**config.mk**
```make
export PLATFORM = ihp-sg13g2
export DESIGN_NAME = seq_acc40
export DESIGN_NICKNAME = d
export VERILOG_FILES = /design/src/rtl/seq_acc40_pkg.sv /design/src/rtl/seq_acc40_adder.sv /design/src/rtl/seq_acc40.sv
export SDC_FILE = /design/constraint.sdc
export NUM_CORES = 1
export LEC_CHECK = 0
export ABC_AREA = 1
export BUFFER_PORTS_ARGS = -buffer_cell sg13g2_buf_2
export CAP_MARGIN = 10
export CORE_ASPECT_RATIO = 0.8
export CORE_MARGIN = 20
export CORE_UTILIZATION = 52
export DETAILED_ROUTE_END_ITERATION = 10
export GPL_TIMING_DRIVEN = 0
export PLACE_DENSITY = 0.78
export SLEW_MARGIN = 15
export SYNTH_ARGS = -nofsm -noshare
export SYNTH_HDL_FRONTEND = slang
export SYNTH_SLANG_ARGS = --single-unit
```
**constraint.sdc**
```tcl
create_clock -name clk -period 2 [get_ports clk]
set_clock_uncertainty 0.05 [all_clocks]
set_input_delay 0.4 -clock clk [delete_from_list [all_inputs] [get_ports clk]]
set_output_delay 0.4 -clock clk [all_outputs]
set_load 0.05 [all_outputs]
```
**src/rtl/seq_acc40_pkg.sv**
```systemverilog
// Shared types and constants for the 40-bit frame accumulator (seq_acc40).
// Optional saturation is selected by macro SEQ_ACC40_SAT_EN in seq_acc40.sv.
package seq_acc40_pkg;

  localparam int DATA_W  = 32;
  localparam int ACC_W   = 40;
  localparam int GUARD_W = ACC_W - DATA_W;

  localparam logic [ACC_W-1:0] SAT_MAX = 40'hFF_FFFF_FFFF;

  typedef enum logic [1:0] {
    IDLE  = 2'd0,
    ACCUM = 2'd1,
    HOLD  = 2'd2
  } state_e;

endpackage

```
**src/rtl/seq_acc40_adder.sv**
```systemverilog
// Combinational 40-bit adder with carry out; the carry is the accumulator's overflow indication.
module acc40_adder
  import seq_acc40_pkg::*;
(
  input  logic [ACC_W-1:0] a,
  input  logic [ACC_W-1:0] b,
  output logic [ACC_W-1:0] sum,
  output logic             cout
);

  assign {cout, sum} = {1'b0, a} + {1'b0, b};

endmodule

```
**src/rtl/seq_acc40.sv**
```systemverilog
// Frame accumulator: sums N_OPS unsigned 32-bit operands into a 40-bit result with a sticky overflow flag.
// Define SEQ_ACC40_SAT_EN to clamp the sum at SAT_MAX on overflow instead of wrapping modulo 2^40.
module seq_acc40
  import seq_acc40_pkg::*;
#(
  parameter int N_OPS = 8
) (
  input  logic              clk,
  input  logic              rst_n,
  input  logic              in_valid,
  output logic              in_ready,
  input  logic [DATA_W-1:0] in_data,
  input  logic              in_clr,
  output logic              out_valid,
  input  logic              out_ready,
  output logic [ACC_W-1:0]  out_sum,
  output logic              out_ovf
);

  localparam int CNT_W = $clog2(N_OPS + 1);

  state_e             state_p0, state_n;
  logic [ACC_W-1:0]   acc_p0, acc_n;
  logic [CNT_W-1:0]   cnt_p0, cnt_n;
  logic               ovf_p0, ovf_n;
  logic               live_p0;
  logic               vld_p0;

  logic [ACC_W-1:0]   add_sum;
  logic               add_cout;
  logic [ACC_W-1:0]   acc_upd;
  logic               accept;
  logic               last_beat;

  acc40_adder u_add (
    .a    (acc_p0),
    .b    ({{GUARD_W{1'b0}}, in_data}),
    .sum  (add_sum),
    .cout (add_cout)
  );

`ifdef SEQ_ACC40_SAT_EN
  // Once the frame has overflowed the sum stays pinned at full scale.
  function automatic logic [ACC_W-1:0] sat_acc(input logic [ACC_W-1:0] sum, input logic ovf);
    return ovf ? SAT_MAX : sum;
  endfunction

  assign acc_upd = sat_acc(add_sum, add_cout | ovf_p0);
`else
  assign acc_upd = add_sum;
`endif

  // live_p0 keeps in_ready low until the first edge after reset release.
  assign in_ready  = live_p0 && (state_p0 != HOLD);
  assign accept    = in_valid && in_ready && !in_clr;
  assign last_beat = (cnt_p0 == CNT_W'(N_OPS - 1));

  always_comb begin
    state_n = state_p0;
    acc_n   = acc_p0;
    cnt_n   = cnt_p0;
    ovf_n   = ovf_p0;
    if (in_clr) begin
      state_n = IDLE;
      acc_n   = '0;
      cnt_n   = '0;
      ovf_n   = 1'b0;
    end else begin
      unique case (state_p0)
        IDLE: begin
          if (accept) begin
            acc_n   = {{GUARD_W{1'b0}}, in_data};
            cnt_n   = CNT_W'(1);
            ovf_n   = 1'b0;
            state_n = (N_OPS == 1) ? HOLD : ACCUM;
          end
        end
        ACCUM: begin
          if (accept) begin
            acc_n = acc_upd;
            cnt_n = cnt_p0 + CNT_W'(1);
            ovf_n = ovf_p0 | add_cout;
            if (last_beat) state_n = HOLD;
          end
        end
        HOLD: begin
          if (out_ready) begin
            state_n = IDLE;
            acc_n   = '0;
            cnt_n   = '0;
            ovf_n   = 1'b0;
          end
        end
        default: begin
          state_n = IDLE;
          acc_n   = '0;
          cnt_n   = '0;
          ovf_n   = 1'b0;
        end
      endcase
    end
  end

  // Stage p0: accumulator state register
  always_ff @(posedge clk or negedge rst_n) begin
    if (!rst_n) begin
      state_p0 <= IDLE;
      acc_p0   <= '0;
      cnt_p0   <= '0;
      ovf_p0   <= 1'b0;
      live_p0  <= 1'b0;
    end else begin
      state_p0 <= state_n;
      acc_p0   <= acc_n;
      cnt_p0   <= cnt_n;
      ovf_p0   <= ovf_n;
      live_p0  <= 1'b1;
    end
  end

  assign vld_p0    = (state_p0 == HOLD);
  assign out_valid = vld_p0;
  assign out_sum   = vld_p0 ? acc_p0 : '0;
  assign out_ovf   = vld_p0 & ovf_p0;

endmodule

```
# Word-level counts from Yosys, hierarchy flattened
# Cells that the tools add are included.
# classes
bitwise,2
n_eq_ne,8
add_sub_neg,2
reduce_logical,7
muxes,22
# ops
op,count
40-bit 2-to-1 mux,5
40-bit case mux with 3 select lines,1
40-bit by 32-bit adder with 41-bit output,1
4-bit 2-to-1 mux,4
3-bit != test (second input constant),4
4-bit case mux with 3 select lines,1
2-bit 2-to-1 mux,5
2-bit case mux with 3 select lines,1
4-bit by 1-bit adder with 4-bit output (second input constant),1
4-bit by 3-bit == test with 1-bit output (second input constant),1
1-bit 2-to-1 mux,4
4-bit AND reduction,1
1-bit logical AND,3
1-bit case mux with 3 select lines,1
3-bit AND reduction,1
2-bit by 1-bit == test with 1-bit output (second input constant),1
2-bit == test (second input constant),1
2-bit logical NOT,1
2-bit != test (second input constant),1
1-bit AND,1
1-bit logical NOT,1
1-bit bitwise OR,1
# word_totals
inputBits,37
reg_bits,48
output_inout_bits,43
word_cells,46

# Logic depth before layout (Yosys ltp)
# Gate-level depths: netlist (run 1).
# logic_depth
ltp_word,7
ltp_mapped,24
mapped_depth_nobuf,24

# By module
# Synthesis (run 1) repeated with hierarchy kept, for this count alone.
# hier_totals
cells_unflattened,689
hier_area_um2,7954.9
# by_module_without_submodules
module,area_per_inst_um2,n_inst,cells_each,seq_area_each_um2
seq_acc40,4391.5,1,279,2351.5
acc40_adder,3563.5,1,410,0.0

# Worst setup path after synthesis (run 1)
# No wires, ideal clock.
# synth_path
path_kind,input -> register
from,in in_data[0]
to,reg acc_p0[39]
path_buffers,0
t_arrival_ns,2.002
setup_time_ns,0.119
setup_slack_ns,-0.171
t_required_ns,1.831
cell_stages,23
cell_sequence,nand2_2 o21ai_1 nand2_2 nand3_1 nand3_1 nand2_2 nand3_1 nand2_2 nand3_1 nand2_2 nand3_1 nand2_2 nand2_2 nand2_2 nand2_2 nand2_2 nand2_2 nand2_2 nand3_1 nor3_2 and2_1 nor2_1 nor2_2
# synth_between
elab_chain_len,4
# synth_lines
element,line,rtl
"start, declared",seq_acc40.sv:12,"input logic [DATA_W-1:0] in_data,"
40-bit by 32-bit adder with 41-bit output,seq_acc40_adder.sv:11,"assign {cout, sum} = {1'b0, a} + {1'b0, b};"
40-bit 2-to-1 mux,seq_acc40.sv:79,if (accept) begin
40-bit case mux with 3 select lines,seq_acc40.sv:69,unique case (state_p0)
40-bit 2-to-1 mux,seq_acc40.sv:63,if (in_clr) begin
"end signal, assigned",seq_acc40.sv:114,acc_p0 <= acc_n;
"end, declared",seq_acc40.sv:23,"logic [ACC_W-1:0] acc_p0, acc_n;"
# No other way between the ends. The select of a mux whose other input is x is not followed.
# A chain may end at the register's enable or synchronous reset.

# Final worst setup path (run 1)
# layout_path
from,in in_data[2]
to,reg acc_p0[35]
# Same word-level chain as after synthesis.

==> flow_metrics.env, run 1 <==
export IMPL_status="finished, violations left"
export IMPL_violations="setup timing"
export IMPL_drv_slew=0
export IMPL_required_ps=2050
export IMPL_yosysSeqAreaShare_pct=32.6
export IMPL_routed_via_count=5180
export IMPL_drive_gt1_share_pct=20.4
export IMPL_power_share_combinational_pct=53.7
export IMPL_path_max_fanout=3
export IMPL_antenna_found_initial=0
export IMPL_final_setup_tns_ps=-4420
export IMPL_setup_violations=23
export IMPL_cp_end_kind="flip-flop"
export IMPL_grt_pass1_wl_mm=32.5
export IMPL_root_buffer="buf_4"
export IMPL_finalPower_uw=4940
export IMPL_globalRoute_totalOverflow=0
export IMPL_max_freq_mhz=428
export IMPL_power_internal_uw=2900
export IMPL_ys_flop_type="dfrbpq_1"
export IMPL_fp_dieArea_um2=24900
export IMPL_cts_tree="built"
export IMPL_cts_buffer_depth=2
export IMPL_io_pins=80
export IMPL_clkSlewWorstSetupHoldPaths_ps=50
export IMPL_areaGrowthSynthToFinish_pct=28.6
export IMPL_sw_frac_of_total_pct=41.2
export IMPL_arrival_ps=2380
export IMPL_criticalPathCategory="in2reg"
export IMPL_grt_max_degree=9
export IMPL_taps=0
export IMPL_rsz0062_at_grt="true"
export IMPL_clk_latency_ps=250
export IMPL_drc=0
export IMPL_drv_cap=0
export IMPL_wirelength_mm=20.1
export IMPL_start_util_pct=53.9
export IMPL_wl_per_cell_um=23.2
export IMPL_hold_viol=0
export IMPL_core_area_um2=13400
export IMPL_dr_pass1_iters=5
export IMPL_drtIter0Drc=388
export IMPL_slew_headroom_pct=88.3
export IMPL_worst_pin_slew_ps=293
export IMPL_cts_buffers=9
export IMPL_drv_fanout=0
export IMPL_h_tree_depth=3
export IMPL_p_sw_uw=2040
export IMPL_syn_num_nets=687
export IMPL_first_global_vias=5189
export IMPL_p_clk_share_pct=8.1
export IMPL_numPortBuffers=79
export IMPL_ys_seq_elements=48
export IMPL_fp_dieW_um=172
export IMPL_syn_area_per_cell_um2=11.1
export IMPL_p_seq_share_pct=38.3
export IMPL_layout_nets=905
export IMPL_ant_nets=0
export IMPL_fin_cells=866
export IMPL_dp_cells=756
export IMPL_power_density_nw_per_um2=533
export IMPL_grt_use_total_pct=11.2
export IMPL_cts_sinks=48
export IMPL_start_kind="primary input"
export IMPL_hold_path_class="reg2reg"
export IMPL_netlist_instances=650
export IMPL_final_cell_mix="123 x buf_1, 109 x nor2_1, 105 x inv_1"
export IMPL_num_rows=27
export IMPL_ys_types=24
export IMPL_synth_warnings=1
export IMPL_worst_slack_ps=-334
export IMPL_peakVddDrop_uv=10500
export IMPL_fin_crit_sh_pct=117
export IMPL_dp_hpwl_mm=14.1
export IMPL_n_antenna_cell=0
export IMPL_die_h_um=145
export IMPL_gp_congestion=0.538
export IMPL_final_common_cell="buf_1"
export IMPL_via_per_inst=5.98
export IMPL_min_period_ps=2330
export IMPL_power_leakage_uw=0.308
export IMPL_synth_area_um2=7210
export IMPL_cts_hold_buf=0
-- critical path, stage by stage --
cell and delay (ps):
buf_2 80, xor2_1 160, nand2_2 90, buf_1 80
nand3_1 50, nand3_1 130, nand2_2 50, nand3_1 110
nand2_2 60, nand3_1 130, nand2_2 60, nand3_1 90
nand2_2 50, nand2_2 50, nand2_2 40, nand2_2 60
nand2_2 50, nand2_2 50, nand2_2 40, buf_1 80
nand2_2 60, nor2_2 110, nand2_2 80, nor2_2 80
nor2_1 50, nor3_1 80
-- registers in the layout, indices dropped and copies added, names as in the netlist --
name and flops:
cnt_p0 4, live_p0 1, state_p0 2, acc_p0 40, ovf_p0 1
-- power by group through the flow --
stage	sequential, µW	clock (µW)	combinational, µW
3_5_place_dp	1890	0	2050
4_1_cts	1880	405	2520
5_1_grt	1910	444	2910
3_3_place_gp	1880	0	1920
2_1_floorplan	1860	0	1530
6_report	1890	398	2650
-- synth_stat cells (all sizes together), types with 4 or more instances --
cell type	number	area [µm²]
nand2	105	842
dfrbpq	48	2350
o21ai	28	254
nand3b	10	127
and2	4	36.3
nor2	119	878
buf	19	138
nand2b	13	123
a22oi	27	293
nor3	13	125
nand3	34	308
nor2b	20	181
inv	107	582
a21oi	93	844
-- path summary, 6_finish.rpt --
path,cells after the start,startpoint,endpoint,slack [ps]
worst max-delay path,26,in_data[2],acc_p0[35]$_DFFE_PN0P_,-330
worst min-delay path,2,ovf_p0$_DFFE_PN0P_,ovf_p0$_DFFE_PN0P_,250
worst max register to register,26,acc_p0[1]$_DFFE_PN0P_,acc_p0[35]$_DFFE_PN0P_,-320
worst min register to register,2,ovf_p0$_DFFE_PN0P_,ovf_p0$_DFFE_PN0P_,250
max in group asynchronous,4,rst_n,acc_p0[31]$_DFFE_PN0P_,800
min in group asynchronous,3,rst_n,acc_p0[1]$_DFFE_PN0P_,620
-- routing by layer --
| metal | part of all wire, % | up-vias | global-route usage [%] | routed length, µm |
|---|---|---|---|---|
| Metal3 | 42 | 275 | 16.9 | 8520 |
| Metal1 | - | 2575 | - | - |
| Metal5 | 0.075 | - | 0 | 15 |
| Metal2 | 49 | 2328 | 28.0 | 9940 |
| Metal4 | 8.2 | 2 | 0.969 | 1650 |
-- cells by family (layout without fill, tap and decap cells) --
| group | after synthesis | after routing | share of synthesized area, % |
|---|---|---|---|
| AO/OA/AOI/OAI | 150 | 150 | 19.7 |
| other | 1 | 1 | 0.101 |
| XOR/XNOR | 2 | 2 | 0.403 |
| flip-flops | 48 | 48 | 32.6 |
| AND/OR/NAND/NOR | 323 | 323 | 37.2 |
| buffers and inverters | 126 | 342 | 10.0 |
-- stage by stage --
stage                     instance area, µm²  util, %  setup slack, ps  hold slack [ps]
after floorplan                         7240        -             -164              219
after detailed placement                8160     61.0             -562              242
final                                   9270     69.3             -334              254
after CTS                               9300     69.5             -156              255
after global placement                  7960     59.5             -505              229
after global routing                    9270     69.3             -427              269
-- area by class of cell --
class / count / area [µm²]
plain buffers: 18 / 131
tie cells: 1 / 7.26
flip-flops and latches: 48 / 2360
clock buffers: 9 / 131
multi-input cells: 475 / 4270
fillers: 692 / 4110
inverters: 107 / 586
repair buffers: 208 / 1780
-- what timing repair did --
item	4_1_cts	5_1_grt
endpoints found under the setup margin	25	36
endpoints found under the hold margin	0	0
setup buffers	153	22
pin swaps	22	31
gates resized for setup	20	37
No activity file was read; power rests on OpenSTA's default activity.
==> inputs of run 2 (changes only) <==
--- a/config.mk
+++ b/config.mk
@@ -10,10 +10,10 @@
 export CAP_MARGIN = 10
 export CORE_ASPECT_RATIO = 0.8
 export CORE_MARGIN = 20
-export CORE_UTILIZATION = 52
+export CORE_UTILIZATION = 55
 export DETAILED_ROUTE_END_ITERATION = 10
 export GPL_TIMING_DRIVEN = 0
-export PLACE_DENSITY = 0.78
+export PLACE_DENSITY = 0.79
 export SLEW_MARGIN = 15
 export SYNTH_ARGS = -nofsm -noshare
 export SYNTH_HDL_FRONTEND = slang
==> constraint.sdc (replaced) <==
create_clock -name clk -period 2.2 [get_ports clk]
set_clock_uncertainty 0.05 [all_clocks]
set_input_delay 0.44 -clock clk [delete_from_list [all_inputs] [get_ports clk]]
set_output_delay 0.44 -clock clk [all_outputs]
set_load 0.05 [all_outputs]
==> run 2 against run 1 <==
Net effect:
- critical endpoint is now acc_p0[5]$_DFFE_PN0P_
- utilization grew 4.9 points
- die area shrank 4.1%
- total power shrank 7.9%
- highest routed layer unchanged
- clock power shrank 9.0%
- combinational power shrank 7%
- cell count grew 1.8%
- the run still ends with setup timing unresolved
- worst setup slack gained 70 ps
- sequential power shrank 9%
- sequential cell count is the same
==> flow_metrics.env, run 2 (same netlist as run 1, synthesis figures left out) <==
export IMPL_r2r_worst_path_cells=27
export IMPL_num_rows=26
export IMPL_dp_hpwl_mm=14.7
export IMPL_cp_num_buf_inv=19
export IMPL_utilization_pct=74.2
export IMPL_path_max_fanout=3
export IMPL_required_ps=2250
export IMPL_cts_buffer_depth=2
export IMPL_rsz0062_at_grt="true"
export IMPL_globalRoute_totalOverflow=0
export IMPL_start_kind="primary input"
export IMPL_grt_pass1_wl_mm=32.4
export IMPL_criticalPathCategory="in2reg"
export IMPL_grt_max_degree=9
export IMPL_setup_worst_path_start="in_data[0]"
export IMPL_taps=0
export IMPL_cp_end_kind="flip-flop"
export IMPL_crit_slowest_cell="o21ai_1"
export IMPL_max_flop_register="acc_p0"
export IMPL_ant_nets=0
export IMPL_n_antenna_cell=0
export IMPL_clkSlewWorstSetupHoldPaths_ps=50
export IMPL_r2r_slack_ps=-220
export IMPL_path_common_cell="buf_1"
export IMPL_routed_via_count=5404
export IMPL_path_depth=28
export IMPL_largest_reg_flops=40
export IMPL_h_tree_depth=3
export IMPL_fp_dieW_um=168
export IMPL_hold_path_class="reg2reg"
export IMPL_root_buffer="buf_4"
export IMPL_status="finished, violations left"
export IMPL_antenna_found_initial=0
export IMPL_wirelength_mm=21.1
export IMPL_areaGrowthSynthToFinish_pct=29.3
export IMPL_setup_violations=16
export IMPL_io_pins=80
export IMPL_die_h_um=142
export IMPL_drive_gt1_share_pct=17.7
export IMPL_fillers=606
export IMPL_core_area_um2=12500
export IMPL_layout_nets=921
export IMPL_drc=0
export IMPL_drv_cap=0
export IMPL_dr_pass1_iters=5
export IMPL_timing_hold_ws_ps=260
export IMPL_arrival_ps=2520
export IMPL_hold_viol=0
export IMPL_worst_pin_slew_ps=281
export IMPL_power_leakage_uw=0.257
export IMPL_gp_congestion=0.522
export IMPL_wl_per_cell_um=23.9
export IMPL_final_cell_mix="148 x buf_1, 112 x nor2_1, 104 x inv_1"
export IMPL_violations="setup timing"
export IMPL_worst_slack_ps=-265
export IMPL_slew_headroom_pct=88.8
export IMPL_final_common_cell="buf_1"
export IMPL_min_period_ps=2460
export IMPL_drtIter0Drc=535
export IMPL_regToRegEndpoint="acc_p0[5]$_DFFE_PN0P_"
export IMPL_reg_top3="acc_p0 x40, cnt_p0 x4, state_p0 x2"
export IMPL_clk_latency_ps=230
export IMPL_fin_crit_sh_pct=112
export IMPL_power_density_nw_per_um2=488
export IMPL_cts_buffers=9
export IMPL_grt_use_total_pct=11.8
export IMPL_cts_sinks=48
export IMPL_hold_start="ovf_p0$_DFFE_PN0P_"
export IMPL_drv_slew=0
export IMPL_first_global_vias=5115
export IMPL_cts_hold_buf=0
export IMPL_slowest_delay_ps=150
export IMPL_cp_endpoint="acc_p0[5]$_DFFE_PN0P_"
export IMPL_finalPower_uw=4550
export IMPL_fp_dieArea_um2=23900
export IMPL_via_per_inst=6.13
export IMPL_numPortBuffers=79
export IMPL_max_freq_mhz=406
export IMPL_cts_tree="built"
export IMPL_drv_fanout=0
export IMPL_reg2reg_from="acc_p0[0]$_DFFE_PN0P_"
export IMPL_path_delay_family="buffers and inverters"
export IMPL_start_util_pct=57.4
export IMPL_peakVddDrop_uv=9220
[run 2: cell count changes in the layout (fill, tap and decap cells not counted), sizes merged]
cell  before  now
buf      235  251
[run 2: power by group]
group | internal (µW) | switching, µW
Combinational | 929 | 1540
Sequential | 1580 | 140
Clock | 151 | 211
[run 2: worst min path at each step]
stage,depth (start not counted),slack [ps],end
after floorplan,2,220,cnt_p0[1]$_DFFE_PN0P_
after global placement,2,230,cnt_p0[1]$_DFFE_PN0P_
after detailed placement,2,250,ovf_p0$_DFFE_PN0P_
after CTS,2,260,cnt_p0[1]$_DFFE_PN0P_
after global routing,2,280,acc_p0[36]$_DFFE_PN0P_
final,2,260,ovf_p0$_DFFE_PN0P_
[run 2: final cells by class]
type                    instances  area, µm²  share of cell area (%)
plain buffers                  18        131                    1.40
multi-input cells             475       4210                    45.2
flip-flops and latches         48       2360                    25.3
clock buffers                   9        131                    1.40
inverters                     107        588                    6.31
tie cells                       1       7.26                  0.0779
repair buffers                224       1890                    20.3
[run 2: stage by stage]
step	setup TNS, ps	area, µm²	std cells	setup WS [ps]
after floorplan	-3.61	7210	650	-3.61
after global placement	-4350	7920	729	-346
after detailed placement	-5530	8120	756	-396
after CTS	0	8980	864	0.817
after global routing	-4870	9320	882	-385
final	-2000	9320	882	-265
[run 2: what timing repair did]
action | 4_1_cts | 5_1_grt
pin swaps | 6 | 25
gates cloned | 0 | 0
gates resized for setup | 3 | 43
setup buffers | 99 | 48
endpoints found under the setup margin | 14 | 34
endpoints found under the hold margin | 0 | 0
[run 2: per-layer routing]
metal	global-route usage, %	up-vias	wire length, µm
Metal1	-	2592	-
Metal2	30.6	2446	10200
Metal3	17.5	364	8920
Metal4	0.826	2	1990
Metal5	0	-	6
[run 2: worst reg2reg max path, stage delays in order, from the launching register on]
cell and delay, ps:
dfrbpq_2 200, nand2_2 60, o21ai_1 150, nand2_2 90, buf_2 100, nand2_2 40, nand2_2 70, nand2_2 50
buf_1 70, buf_1 70, buf_1 70, buf_1 70, buf_1 80, buf_1 80, buf_1 70, buf_1 70
buf_1 70, buf_1 70, buf_1 60, buf_1 60, buf_1 70, buf_1 70, buf_1 60, buf_1 70
buf_1 80, a21oi_1 70, nand3b_1 120, a22oi_1 100
==> inputs of run 3 (changes only) <==
--- a/config.mk
+++ b/config.mk
@@ -14,7 +14,6 @@
 export DETAILED_ROUTE_END_ITERATION = 10
 export GPL_TIMING_DRIVEN = 0
 export PLACE_DENSITY = 0.79
-export SLEW_MARGIN = 15
 export SYNTH_ARGS = -nofsm -noshare
 export SYNTH_HDL_FRONTEND = slang
 export SYNTH_SLANG_ARGS = --single-unit
==> constraint.sdc (replaced) <==
create_clock -name clk -period 2.2 [get_ports clk]
set_clock_uncertainty 0.05 [all_clocks]
set_input_delay 0.22 -clock clk [delete_from_list [all_inputs] [get_ports clk]]
set_output_delay 0.22 -clock clk [all_outputs]
set_load 0.05 [all_outputs]
==> run 3 against run 2 <==
Net effect:
- the run still ends with setup timing unresolved
- utilization is 3.7 points lower
- first-iteration DRC count is 22% lower
- global-route usage down 1.1 points
- total power fell by 5.9%
==> flow_metrics.env, run 3 (same netlist as run 1, synthesis figures left out) <==
export IMPL_h_tree_depth=3
export IMPL_path_cells="nand2_2 -> o21ai_1 -> nand2_2 -> nand2_2 -> nand2_2 -> nand2_2 -> nand3_1 -> nand2_1 -> nand3_1 -> nand2_2 -> nand4_1 -> nand2_2 -> nand3_1 -> nand2_2 -> nand2_2 -> nand2_2 -> nand3_1 -> nand3_1 -> nand2_1 -> nand2_1 -> nand3_1 -> a21oi_1"
export IMPL_cts_buffers=9
export IMPL_r2r_slack_ps=-110
export IMPL_io_pins=80
export IMPL_antenna_found_initial=0
export IMPL_fin_area_um2=8850
export IMPL_rsz0062_at_grt="true"
export IMPL_setup_violations=12
export IMPL_via_per_inst=6.06
export IMPL_cts_tree="built"
export IMPL_root_buffer="buf_4"
export IMPL_grt_max_degree=9
export IMPL_cp_end_kind="flip-flop"
export IMPL_dr_pass1_iters=5
export IMPL_first_global_vias=4912
export IMPL_grt_pass1_wl_mm=29.6
export IMPL_dp_cells=756
export IMPL_final_cell_mix="112 x nor2_1, 107 x buf_1, 106 x inv_1"
export IMPL_drtIter0Drc=417
export IMPL_largest_reg_flops=40
export IMPL_globalRoute_totalOverflow=0
export IMPL_r2r_worst_path_cells=22
export IMPL_cts_sinks=48
export IMPL_max_flop_register="acc_p0"
export IMPL_fillers=663
export IMPL_arrival_ps=2370
export IMPL_drv_fanout=0
export IMPL_num_rows=26
export IMPL_hold_viol=0
export IMPL_grt_use_total_pct=10.7
export IMPL_cts_buffer_depth=2
export IMPL_wirelength_mm=19.2
export IMPL_dp_slack_ps=-238
export IMPL_min_period_ps=2310
export IMPL_gp_congestion=0.520
export IMPL_numPortBuffers=79
export IMPL_final_common_cell="nor2_1"
export IMPL_dp_hpwl_mm=14.4
export IMPL_clkSlewWorstSetupHoldPaths_ps=50
export IMPL_start_kind="flip-flop"
export IMPL_layout_nets=873
export IMPL_min_path_cells=3
export IMPL_routed_via_count=5050
export IMPL_fp_dieW_um=168
export IMPL_drive_gt1_share_pct=17.1
export IMPL_violations="setup timing"
export IMPL_n_antenna_cell=0
export IMPL_max_freq_mhz=433
export IMPL_hold_path_class="in2reg"
export IMPL_worst_pin_slew_ps=262
export IMPL_path_common_cell="nand2_2"
export IMPL_criticalPathCategory="reg2reg"
export IMPL_core_area_um2=12500
export IMPL_slew_headroom_pct=89.5
export IMPL_dpl_cell_area_um2=8120
export IMPL_die_h_um=142
export IMPL_hold_end="acc_p0[0]$_DFFE_PN0P_"
export IMPL_required_ps=2270
export IMPL_status="finished, violations left"
export IMPL_fp_dieArea_um2=23900
export IMPL_slowest_delay_ps=200
export IMPL_reg2reg_from="acc_p0[0]$_DFFE_PN0P_"
export IMPL_power_density_nw_per_um2=483
export IMPL_drc=0
export IMPL_wl_per_cell_um=23.0
export IMPL_clk_latency_ps=240
export IMPL_ant_nets=0
export IMPL_regToRegEndpoint="acc_p0[29]$_DFFE_PN0P_"
export IMPL_fin_crit_sh_pct=105
export IMPL_peakVddDrop_uv=15800
export IMPL_fin_cells=834
export IMPL_power_leakage_uw=0.272
export IMPL_path_max_fanout=3
export IMPL_utilization_pct=70.5
export IMPL_crit_slowest_cell="dfrbpq_2"
export IMPL_worst_slack_ps=-109
export IMPL_areaGrowthSynthToFinish_pct=22.8
export IMPL_ff_latch_area_um2=2360
export IMPL_cts_hold_buf=0
export IMPL_reg_top3="acc_p0 x40, cnt_p0 x4, state_p0 x2"
export IMPL_hold_start="in_data[0]"
export IMPL_drv_cap=0
export IMPL_taps=0
export IMPL_multi_input_comb_area_um2=4190
export IMPL_start_util_pct=57.4
export IMPL_drv_slew=0
-- run 3: cell type report --
class | count | area share [%]
Inverter | 107 | 6.60
Tie cell | 1 | 0.0820
Timing Repair Buffer | 175 | 16.3
Buffer | 19 | 1.56
Multi-Input combinational cell | 475 | 47.4
Clock buffer | 9 | 1.48
Sequential cell | 48 | 26.6
-- run 3: metal layers --
metal	GRT usage [%]	up-vias	wire length [µm]
Metal1	-	2504	-
Metal4	0.669	10	1360
Metal3	16.9	270	8380
Metal2	26.7	2266	9370
Metal5	0	-	60
-- run 3: critical path: cells and delay by family, from the launching register on --
kind	cells	cell delay (ps)
AOI/OAI and AO/OA	2	230
DFF	1	200
and+or+nand+nor	20	1700
-- run 3: how the worst max path moves through the flow --
stage,startpoint,end,cells past startpoint
final,acc_p0[0]$_DFFE_PN0P_,acc_p0[29]$_DFFE_PN0P_,22
after global routing,acc_p0[0]$_DFFE_PN0P_,acc_p0[29]$_DFFE_PN0P_,22
after CTS,acc_p0[0]$_DFFE_PN0P_,acc_p0[4]$_DFFE_PN0P_,29
after detailed placement,in_data[0],acc_p0[39]$_DFFE_PN0P_,24
after global placement,in_data[0],acc_p0[39]$_DFFE_PN0P_,24
after floorplan,state_p0[0]$_DFFE_PN0P_,state_p0[0]$_DFFE_PN0P_,15
-- run 3: power by group --
part,switching [µW],internal [µW],total (µW)
Sequential,132,1580,1710
Combinational,1410,790,2200
Clock,213,151,364
-- run 3: metrics by stage --
step / total power (µW) / hold slack, ps / setup TNS [ps]
2_1_floorplan: 3060 / 219 / 0
3_3_place_gp: 3440 / 229 / -779
3_5_place_dp: 3580 / 248 / -2560
4_1_cts: 4080 / 127 / -8.51
5_1_grt: 4560 / 108 / -3270
6_report: 4280 / 141 / -519
-- run 3: repair_timing --
action                                  CTS  global route
endpoints found under the setup margin   13            26
setup buffers                            54            27
resized for setup                         1            27
pin swaps                                 5            20
